[config.mk]
export PLATFORM = ihp-sg13g2
export DESIGN_NAME = cache_directl1
export DESIGN_NICKNAME = d
export VERILOG_FILES = /design/src/rtl/cache_directl1.sv
export SDC_FILE = /design/constraint.sdc
export NUM_CORES = 1
export LEC_CHECK = 0
export BUFFER_PORTS_ARGS = -buffer_cell sg13g2_buf_2
export CORE_ASPECT_RATIO = 0.9
export CORE_MARGIN = 18
export CORE_UTILIZATION = 55
export CTS_CLUSTER_DIAMETER = 30
export CTS_CLUSTER_SIZE = 5
export DETAILED_ROUTE_END_ITERATION = 16
export PLACE_DENSITY = 0.76
export SYNTH_ARGS = -nofsm -noshare
export SYNTH_HDL_FRONTEND = slang
export SYNTH_SLANG_ARGS = --single-unit
export TNS_END_PERCENT = 20
[constraint.sdc]
create_clock -name clk -period 1.9 [get_ports clk]
set_input_delay 0.095 -clock clk [delete_from_list [all_inputs] [get_ports clk]]
set_output_delay 0.095 -clock clk [all_outputs]
set_load 0.01 [all_outputs]
[src/rtl/cache_directl1.sv]
// Direct-mapped, read-only L1 cache in front of cache_directl2.
// Hits answer in one cycle. A miss issues one L2 read and fills the line after L2_LATENCY cycles.
module cache_directl1 #(
    parameter int unsigned ADDR_W     = 11,
    parameter int unsigned DATA_W     = 11,
    parameter int unsigned INDEX_W    = 4,
    parameter int unsigned L2_LATENCY = 1
) (
    input  logic              clk,
    input  logic              rst,
    input  logic              req,
    input  logic [ADDR_W-1:0] addr,
    output logic              ready,
    output logic [DATA_W-1:0] read_data,
    output logic              valid,
    output logic              hit,
    output logic              l2_read,
    output logic [ADDR_W-1:0] l2_addr,
    input  logic [DATA_W-1:0] l2_read_data,
    input  logic              l2_hit,
    output logic [15:0]       hit_count,
    output logic [15:0]       miss_count
);

    localparam int unsigned TAG_W = ADDR_W - INDEX_W;
    localparam int unsigned LINES = 1 << INDEX_W;
    localparam int unsigned CNT_W = $clog2(L2_LATENCY + 1);

    localparam logic [1:0] S_IDLE      = 2'd0;
    localparam logic [1:0] S_MISS_REQ  = 2'd1;
    localparam logic [1:0] S_MISS_WAIT = 2'd2;

    logic [1:0]        state_q, state_d;
    logic              ready_q, ready_d;
    logic              valid_q, valid_d;
    logic              hit_q, hit_d;
    logic [DATA_W-1:0] rdata_q, rdata_d;
    logic              l2_read_q, l2_read_d;
    logic [ADDR_W-1:0] l2_addr_q, l2_addr_d;
    logic [CNT_W-1:0]  wait_q, wait_d;
    logic [15:0]       hit_cnt_q, hit_cnt_d;
    logic [15:0]       miss_cnt_q, miss_cnt_d;

    logic [TAG_W-1:0]  tag_q  [LINES];
    logic [DATA_W-1:0] data_q [LINES];
    logic [LINES-1:0]  line_vld_q;

    logic [INDEX_W-1:0] req_idx_c;
    logic [TAG_W-1:0]   req_tag_c;
    logic [INDEX_W-1:0] fill_idx_c;
    logic [TAG_W-1:0]   fill_tag_c;
    logic               lookup_hit_c;
    logic               fill_c;
    logic               unused_l2_hit_c;

    assign req_idx_c       = addr[INDEX_W-1:0];
    assign req_tag_c       = addr[ADDR_W-1:INDEX_W];
    assign fill_idx_c      = l2_addr_q[INDEX_W-1:0];
    assign fill_tag_c      = l2_addr_q[ADDR_W-1:INDEX_W];
    assign lookup_hit_c    = line_vld_q[req_idx_c] && (tag_q[req_idx_c] == req_tag_c);
    assign unused_l2_hit_c = l2_hit;

    // Next-state and registered-output logic
    always_comb begin
        state_d    = state_q;
        ready_d    = ready_q;
        valid_d    = 1'b0;
        hit_d      = 1'b0;
        rdata_d    = rdata_q;
        l2_read_d  = 1'b0;
        l2_addr_d  = l2_addr_q;
        wait_d     = wait_q;
        hit_cnt_d  = hit_cnt_q;
        miss_cnt_d = miss_cnt_q;
        fill_c     = 1'b0;

        case (state_q)
            S_IDLE: begin
                ready_d = 1'b1;
                if (req) begin
                    if (lookup_hit_c) begin
                        valid_d   = 1'b1;
                        hit_d     = 1'b1;
                        rdata_d   = data_q[req_idx_c];
                        hit_cnt_d = (hit_cnt_q == 16'hFFFF) ? hit_cnt_q : hit_cnt_q + 16'd1;
                    end else begin
                        miss_cnt_d = (miss_cnt_q == 16'hFFFF) ? miss_cnt_q : miss_cnt_q + 16'd1;
                        l2_read_d  = 1'b1;
                        l2_addr_d  = addr;
                        ready_d    = 1'b0;
                        state_d    = S_MISS_REQ;
                    end
                end
            end
            S_MISS_REQ: begin
                ready_d = 1'b0;
                wait_d  = CNT_W'(L2_LATENCY);
                state_d = S_MISS_WAIT;
            end
            S_MISS_WAIT: begin
                if (wait_q == CNT_W'(1)) begin
                    // Last wait cycle: L2 data is valid now, fill and respond
                    fill_c  = 1'b1;
                    valid_d = 1'b1;
                    rdata_d = l2_read_data;
                    ready_d = 1'b1;
                    state_d = S_IDLE;
                end else begin
                    ready_d = 1'b0;
                    wait_d  = wait_q - CNT_W'(1);
                end
            end
            default: begin
                ready_d = 1'b1;
                state_d = S_IDLE;
            end
        endcase
    end

    always_ff @(posedge clk or negedge rst) begin
        if (!rst) begin
            state_q    <= S_IDLE;
            ready_q    <= 1'b1;
            valid_q    <= 1'b0;
            hit_q      <= 1'b0;
            rdata_q    <= '0;
            l2_read_q  <= 1'b0;
            l2_addr_q  <= '0;
            wait_q     <= '0;
            hit_cnt_q  <= '0;
            miss_cnt_q <= '0;
            line_vld_q <= '0;
        end else begin
            state_q    <= state_d;
            ready_q    <= ready_d;
            valid_q    <= valid_d;
            hit_q      <= hit_d;
            rdata_q    <= rdata_d;
            l2_read_q  <= l2_read_d;
            l2_addr_q  <= l2_addr_d;
            wait_q     <= wait_d;
            hit_cnt_q  <= hit_cnt_d;
            miss_cnt_q <= miss_cnt_d;
            if (fill_c) begin
                line_vld_q[fill_idx_c] <= 1'b1;
            end
        end
    end

    // Tag/data storage needs no reset; the valid bits gate every lookup
    always_ff @(posedge clk) begin
        if (fill_c) begin
            tag_q[fill_idx_c]  <= fill_tag_c;
            data_q[fill_idx_c] <= l2_read_data;
        end
    end

    assign ready      = ready_q;
    assign valid      = valid_q;
    assign hit        = hit_q;
    assign read_data  = rdata_q;
    assign l2_read    = l2_read_q;
    assign l2_addr    = l2_addr_q;
    assign hit_count  = hit_cnt_q;
    assign miss_count = miss_cnt_q;

endmodule
==> results.sh, run 1 <==
export IMPL_synth_top_cell_area_share_pct=56.9
export IMPL_synth_cell_types=38
export IMPL_place_gp_congestion=0.449
export IMPL_synth_area_leaders="dfrbpq_1, mux2_1, mux4_1"
export IMPL_final_cell_area_um2=41600
export IMPL_drive_gt1_share_pct=17.5
export IMPL_syn_avg_cell_area_um2=25.8
export IMPL_grt_pass1_wl_um=92500
export IMPL_cts_tree="done"
export IMPL_tap_cells=0
export IMPL_yosysTopAreaCell="dfrbpq_1"
export IMPL_setup_viol=0
export IMPL_violations="fanout limit"
export IMPL_dp_hpwl_um=42200
export IMPL_startpoint_type="flip-flop"
export IMPL_design_core_area_um2=56100
export IMPL_netlist_area_um2=31400
export IMPL_dp_cells=1652
export IMPL_hold_viol_final=0
export IMPL_initial_utilization_pct=56.0
export IMPL_yosysMostFrequentCell="dfrbpq_1"
export IMPL_finalCritPeriodShare_pct=94.5
export IMPL_path_class="flip-flop to flip-flop"
export IMPL_cts_buffer_depth=3
export IMPL_clock_fmax_ghz=0.557
export IMPL_vias_per_cell=6.10
export IMPL_end_kind="flip-flop"
export IMPL_crit_required_ps=2190
export IMPL_yosysWarnings=1
export IMPL_synth_flop_cell="dfrbpq_1"
export IMPL_vias=11366
export IMPL_path_max_fanout=8
export IMPL_status="complete, but fails checks"
export IMPL_syn2layout_area_growth_pct=32.3
export IMPL_die_area_um2=75700
export IMPL_first_iter_violations=513
export IMPL_layout_cells_non_filler=1864
export IMPL_synth_common_cells="dfrbpq_1, mux2_1, mux4_1"
export IMPL_grt_pass1_vias=12141
export IMPL_grt_overflow_total=0
export IMPL_dr_pass1_iters=4
export IMPL_drv_fanout=1
export IMPL_power_mw=32.9
export IMPL_ios=84
export IMPL_diodes=0
export IMPL_track_usage_pct=10.6
export IMPL_cts_sinks=365
export IMPL_placed_area_um2=34700
export IMPL_fin_nets=1816
export IMPL_portBuffers=82
export IMPL_final_antenna_net_count=0
export IMPL_grt_max_degree=17
export IMPL_synth_cells=1217
export IMPL_drv_cap=0
export IMPL_drv_slew=0
export IMPL_cts_setup_buffers=0
export IMPL_grt_antenna_before_repair=0
export IMPL_drc=0
export IMPL_cts_reportedPaths_clkPinSlew_ps=20
export IMPL_cts_made_buffers=116
export IMPL_fin_worst_skew_ps=9.46
export IMPL_ir_drop_uv=9500
export IMPL_ys_seq_area_share_pct=56.9
export IMPL_rsz0062_at_grt="no"
export IMPL_leakage_nw=1320
export IMPL_worst_pin_slew_ps=391
export IMPL_tns_ps=0
export IMPL_die_w_um=288
export IMPL_hp_class="primary input to flip-flop"
export IMPL_period_needed_ps=1800
export IMPL_insertion_delay_ps=410
export IMPL_max_slew_margin_pct=84.4
export IMPL_routed_wl_um=61500
export IMPL_clock_root_buffer="buf_8"
export IMPL_cp_arrival_ps=2080
export IMPL_wire_per_inst_um=33.0
export IMPL_rows=59
export IMPL_ys_ff_latch=365
export IMPL_die_y_um=263
export IMPL_ctsHtreeMaxLevel=4
export IMPL_p_per_area_nw_per_um2=792
-- logic make-up after synthesis --
family	synth area share, %
muxes	29.4
buffers and inverters	4.42
other	0.0231
and+or+nand+nor	6.32
xor gates and xnor gates	1.16
AOI/OAI and AO/OA	1.76
DFF	56.9
-- cells in the final DEF, fill, tap and decap left out, types with 16 or more instances in the layout --
| cell type | n |
|---|---|
| buf_1 | 124 |
| buf_16 | 129 |
| buf_2 | 122 |
| buf_8 | 32 |
| dfrbpq_1 | 365 |
| dlygate4sd3_1 | 20 |
| inv_1 | 30 |
| inv_2 | 27 |
| mux2_1 | 354 |
| mux4_1 | 74 |
| nand3_1 | 16 |
| nand4_1 | 27 |
| nor2_1 | 60 |
| nor3_1 | 16 |
| o21ai_1 | 28 |
| or2_1 | 19 |
| tiehi | 288 |
| xnor2_1 | 21 |
-- repair_timing --
action                                  CTS  global route
hold buffers                             20             0
gates resized for setup                   0             2
endpoints found under the hold margin    43             0
endpoints found under the setup margin    0            11
-- layer usage --
| metal | routed length [µm] | share of wire (%) | track usage [%] | up-vias |
|---|---|---|---|---|
| Metal3 | 26900 | 44 | 16.9 | 249 |
| Metal1 | - | - | - | 5731 |
| Metal4 | 1520 | 2.5 | 0.101 | 3 |
| Metal2 | 33100 | 54 | 26.3 | 5383 |
| Metal5 | 33 | 0.054 | 0 | - |
-- stage by stage --
step,hold slack (ps),util [%],worst slack [ps]
global route,48.9,74.1,13.9
global placement,295,61.9,-159
CTS,55.4,74.1,48.6
floorplan,192,-,400
detailed placement,290,61.9,-145
finish,90.5,74.1,104
-- path summary, 6_finish.rpt --
path	start	endpoint	slack (ps)	cells past startpoint
min in group asynchronous	rst	read_data[1]	300	2
worst min register to register	hit_count[8]	hit_count[8]	290	1
worst max register to register	tag_q[11][6]	hit_count[6]	100	9
max in group asynchronous	rst	l2_addr[2]	1020	4
worst min-delay path	addr[3]	l2_addr[3]	90	3
worst max-delay path	tag_q[11][6]	hit_count[6]	100	9
-- critical path, stage by stage, from the launching register on --
cell	delay, ps
dfrbpq_1	180
mux4_1	220
mux4_1	210
xnor2_1	150
o21ai_1	110
a221oi_1	240
buf_8	170
buf_2	130
nand4_1	140
xnor2_1	130
-- state kept, by name, indices dropped and copies added (netlist names) --
signal      cells
data_q        176
hit             1
hit_count      16
l2_addr        11
l2_read         1
line_vld_q     16
miss_count     16
read_data      11
ready           1
state_q         2
tag_q         112
valid           1
wait_q          1
-- power by group --
part / internal [mW] / total [mW] / switching, mW
Clock: 10.4 / 14.0 / 3.56
Sequential: 14.0 / 15.0 / 0.991
Combinational: 2.40 / 3.87 / 1.47
Total: 26.9 / 32.9 / 6.01
-- area by class of cell --
class                           instances  area [µm²]
Clock buffer                          144        6180
Inverter                               10        63.5
Tie cell                              288        2090
Clock inverter                         48         307
Multi-Input combinational cell        717       12100
Fill cell                            2063       14500
Sequential cell                       365       17900
Timing Repair Buffer                  292        2890
No activity file was read; power rests on OpenSTA's default activity.
==> inputs of run 2 (changes only) <==
--- a/config.mk
+++ b/config.mk
@@ -6,13 +6,14 @@
 export NUM_CORES = 1
 export LEC_CHECK = 0
 export BUFFER_PORTS_ARGS = -buffer_cell sg13g2_buf_2
+export CAP_MARGIN = 20
 export CORE_ASPECT_RATIO = 0.9
-export CORE_MARGIN = 18
 export CORE_UTILIZATION = 55
 export CTS_CLUSTER_DIAMETER = 30
 export CTS_CLUSTER_SIZE = 5
 export DETAILED_ROUTE_END_ITERATION = 16
 export PLACE_DENSITY = 0.76
+export SLEW_MARGIN = 20
 export SYNTH_ARGS = -nofsm -noshare
 export SYNTH_HDL_FRONTEND = slang
 export SYNTH_SLANG_ARGS = --single-unit
==> run 2 against run 1 <==
  * The flow still finishes with violations (fanout limit)
  * Clock skew rose by 0.68 ps
  * Global-route usage fell by 0.22 points
  * Combinational power fell by 2%
  * Clock-buffer cell count fell by 1
  * Critical path depth rose by 1
  * Non-clock buffer count fell by 3
  * Die area fell by 0.73%
  * Fmax rose by 2.8%
  * Sequential power barely moved
  * Routed wire length fell by 2.5%
==> results.sh, run 2 (same netlist as run 1, synthesis figures left out) <==
export IMPL_holdCritStartpoint="l2_read_data[10]"
export IMPL_layout_cells_non_filler=1865
export IMPL_fin_nets=1815
export IMPL_period_needed_ps=1750
export IMPL_diodes=0
export IMPL_wire_per_inst_um=32.2
export IMPL_swShare_pct=18.2
export IMPL_design_core_area_um2=56100
export IMPL_cts_buffer_depth=3
export IMPL_cts_made_buffers=118
export IMPL_largest_reg_flops=176
export IMPL_path_max_fanout=6
export IMPL_hold_viol_final=0
export IMPL_layout_common_cells="dfrbpq_1, mux2_1, tiehi"
export IMPL_cts_reportedPaths_clkPinSlew_ps=20
export IMPL_track_usage_pct=10.4
export IMPL_ff2ff_path_depth=10
export IMPL_syn2layout_area_growth_pct=32.4
export IMPL_startpoint_type="flip-flop"
export IMPL_die_area_um2=75100
export IMPL_ctsHtreeMaxLevel=4
export IMPL_tap_cells=0
export IMPL_fillCellCount=2021
export IMPL_regArea_um2=17900
export IMPL_switching_power_mw=5.98
export IMPL_fin_worst_skew_ps=10.1
export IMPL_final_cell_area_um2=41600
export IMPL_pwr_share_seq_pct=45.8
export IMPL_multiInputGateArea_um2=12100
export IMPL_routed_wl_um=60000
export IMPL_end_kind="flip-flop"
export IMPL_place_gp_congestion=0.447
export IMPL_pwr_share_clk_pct=42.6
export IMPL_finalCritPeriodShare_pct=91.9
export IMPL_tns_ps=0
export IMPL_cts_resized_gates=0
export IMPL_reg_top3="data_q: 176 flops, tag_q: 112 flops"
export IMPL_insertion_delay_ps=410
export IMPL_violations="fanout limit"
export IMPL_dp_cells=1649
export IMPL_p_comb_share_pct=11.6
export IMPL_path_class="flip-flop to flip-flop"
export IMPL_largest_register="data_q"
export IMPL_ir_drop_uv=20900
export IMPL_portBuffers=82
export IMPL_drv_cap=0
export IMPL_drc=0
export IMPL_leakage_nw=1330
export IMPL_hold_end="read_data[10]"
export IMPL_clock_root_buffer="buf_8"
export IMPL_grt_overflow_total=0
export IMPL_vias_per_cell=5.96
export IMPL_grt_pass1_wl_um=91300
export IMPL_die_y_um=262
export IMPL_ios=84
export IMPL_cts_tree="done"
export IMPL_first_iter_violations=602
export IMPL_setup_viol=0
export IMPL_layout_commonest_cell="dfrbpq_1"
export IMPL_hold_depth=4
export IMPL_clock_fmax_ghz=0.573
export IMPL_dr_pass1_iters=5
export IMPL_rows=59
export IMPL_placed_area_um2=34800
export IMPL_r2r_slack_ps=150
export IMPL_intPower_mw=26.8
export IMPL_drv_fanout=1
export IMPL_grt_pass1_vias=12113
export IMPL_timing_rr_end="hit_count[10]"
export IMPL_drv_slew=0
export IMPL_die_w_um=287
export IMPL_dp_hpwl_um=41100
export IMPL_drive_gt1_share_pct=18.0
export IMPL_rsz0062_at_grt="no"
export IMPL_initial_utilization_pct=56.0
export IMPL_max_slew_margin_pct=81.6
export IMPL_vias=11114
export IMPL_final_antenna_net_count=0
export IMPL_hp_class="primary input to flip-flop"
export IMPL_p_per_area_nw_per_um2=788
export IMPL_worst_pin_slew_ps=462
export IMPL_reg2reg_from="tag_q[13][3]"
export IMPL_grt_max_degree=17
export IMPL_cts_sinks=365
export IMPL_grt_antenna_before_repair=0
export IMPL_status="complete, but fails checks"
export IMPL_cp_arrival_ps=2030
export IMPL_crit_required_ps=2190
run 2: cell types whose count changed in the layout (fill, tap and decap cells not counted):
| cell | delta |
|---|---|
| buf_4 | +10 |
| dlygate4sd3_1 | -2 |
| buf_1 | -10 |
| buf_16 | -1 |
| buf_2 | -3 |
| inv_1 | +5 |
| buf_8 | +2 |
run 2: cell type report:
cell class,instances,area share [%]
tie cells,288,5.03
clock inverters,53,0.803
multi-input cells,717,29.2
clock buffers,143,14.8
inverters,10,0.153
flip-flops and latches,365,43.0
repair buffers,289,7.03
run 2: worst max path at each step:
stage / cells past startpoint / to / from
after floorplan: 11 / l2_addr[2] / addr[0]
after global placement: 12 / miss_count[1] / addr[1]
after detailed placement: 11 / miss_count[10] / addr[1]
after CTS: 10 / miss_count[10] / tag_q[13][3]
after global routing: 10 / miss_count[9] / tag_q[13][3]
final: 10 / hit_count[10] / tag_q[13][3]
run 2: critical path, cell delays in order (launching register included):
cell	delay, ps
dfrbpq_1	190
mux2_1	130
mux4_1	220
a221oi_1	180
buf_2	130
a22oi_1	120
nor2_2	180
buf_1	120
buf_2	110
nand4_1	140
xnor2_1	120
run 2: metal layers:
layer | GRT usage, % | share of wire [%] | routed length [µm] | vias up
Metal4 | 0.197 | 1.7 | 1020 | 0
Metal5 | 0 | 0 | 0 | -
Metal3 | 16.8 | 44 | 26500 | 171
Metal1 | - | - | - | 5735
Metal2 | 25.4 | 54 | 32500 | 5208
run 2: per-stage QoR:
step / hold WS [ps] / util (%) / total power, mW / setup slack (ps)
3_3_place_gp: 284 / 62.0 / 18.6 / 46.2
4_1_cts: 2.11 / 74.1 / 32.8 / 141
2_1_floorplan: 192 / - / 17.6 / 400
5_1_grt: 14.2 / 74.2 / 33.7 / 3.55
6_report: 32.7 / 74.2 / 32.8 / 153
3_5_place_dp: 290 / 62.0 / 18.7 / 1.70
run 2: what timing repair did:
item                                   CTS  global route
setup endpoints to repair                0             2
setup buffers                            0             2
endpoints found under the hold margin   39             0
hold buffers                            18             0
run 2: power groups by stage:
stage / Combinational [mW] / Clock [mW] / Sequential, mW
finish: 3.80 / 14.0 / 15.0
global placement: 3.59 / 0 / 15.0
global route: 4.11 / 14.4 / 15.2
floorplan: 2.87 / 0 / 14.7
CTS: 3.79 / 14.0 / 15.0
detailed placement: 3.68 / 0 / 15.1
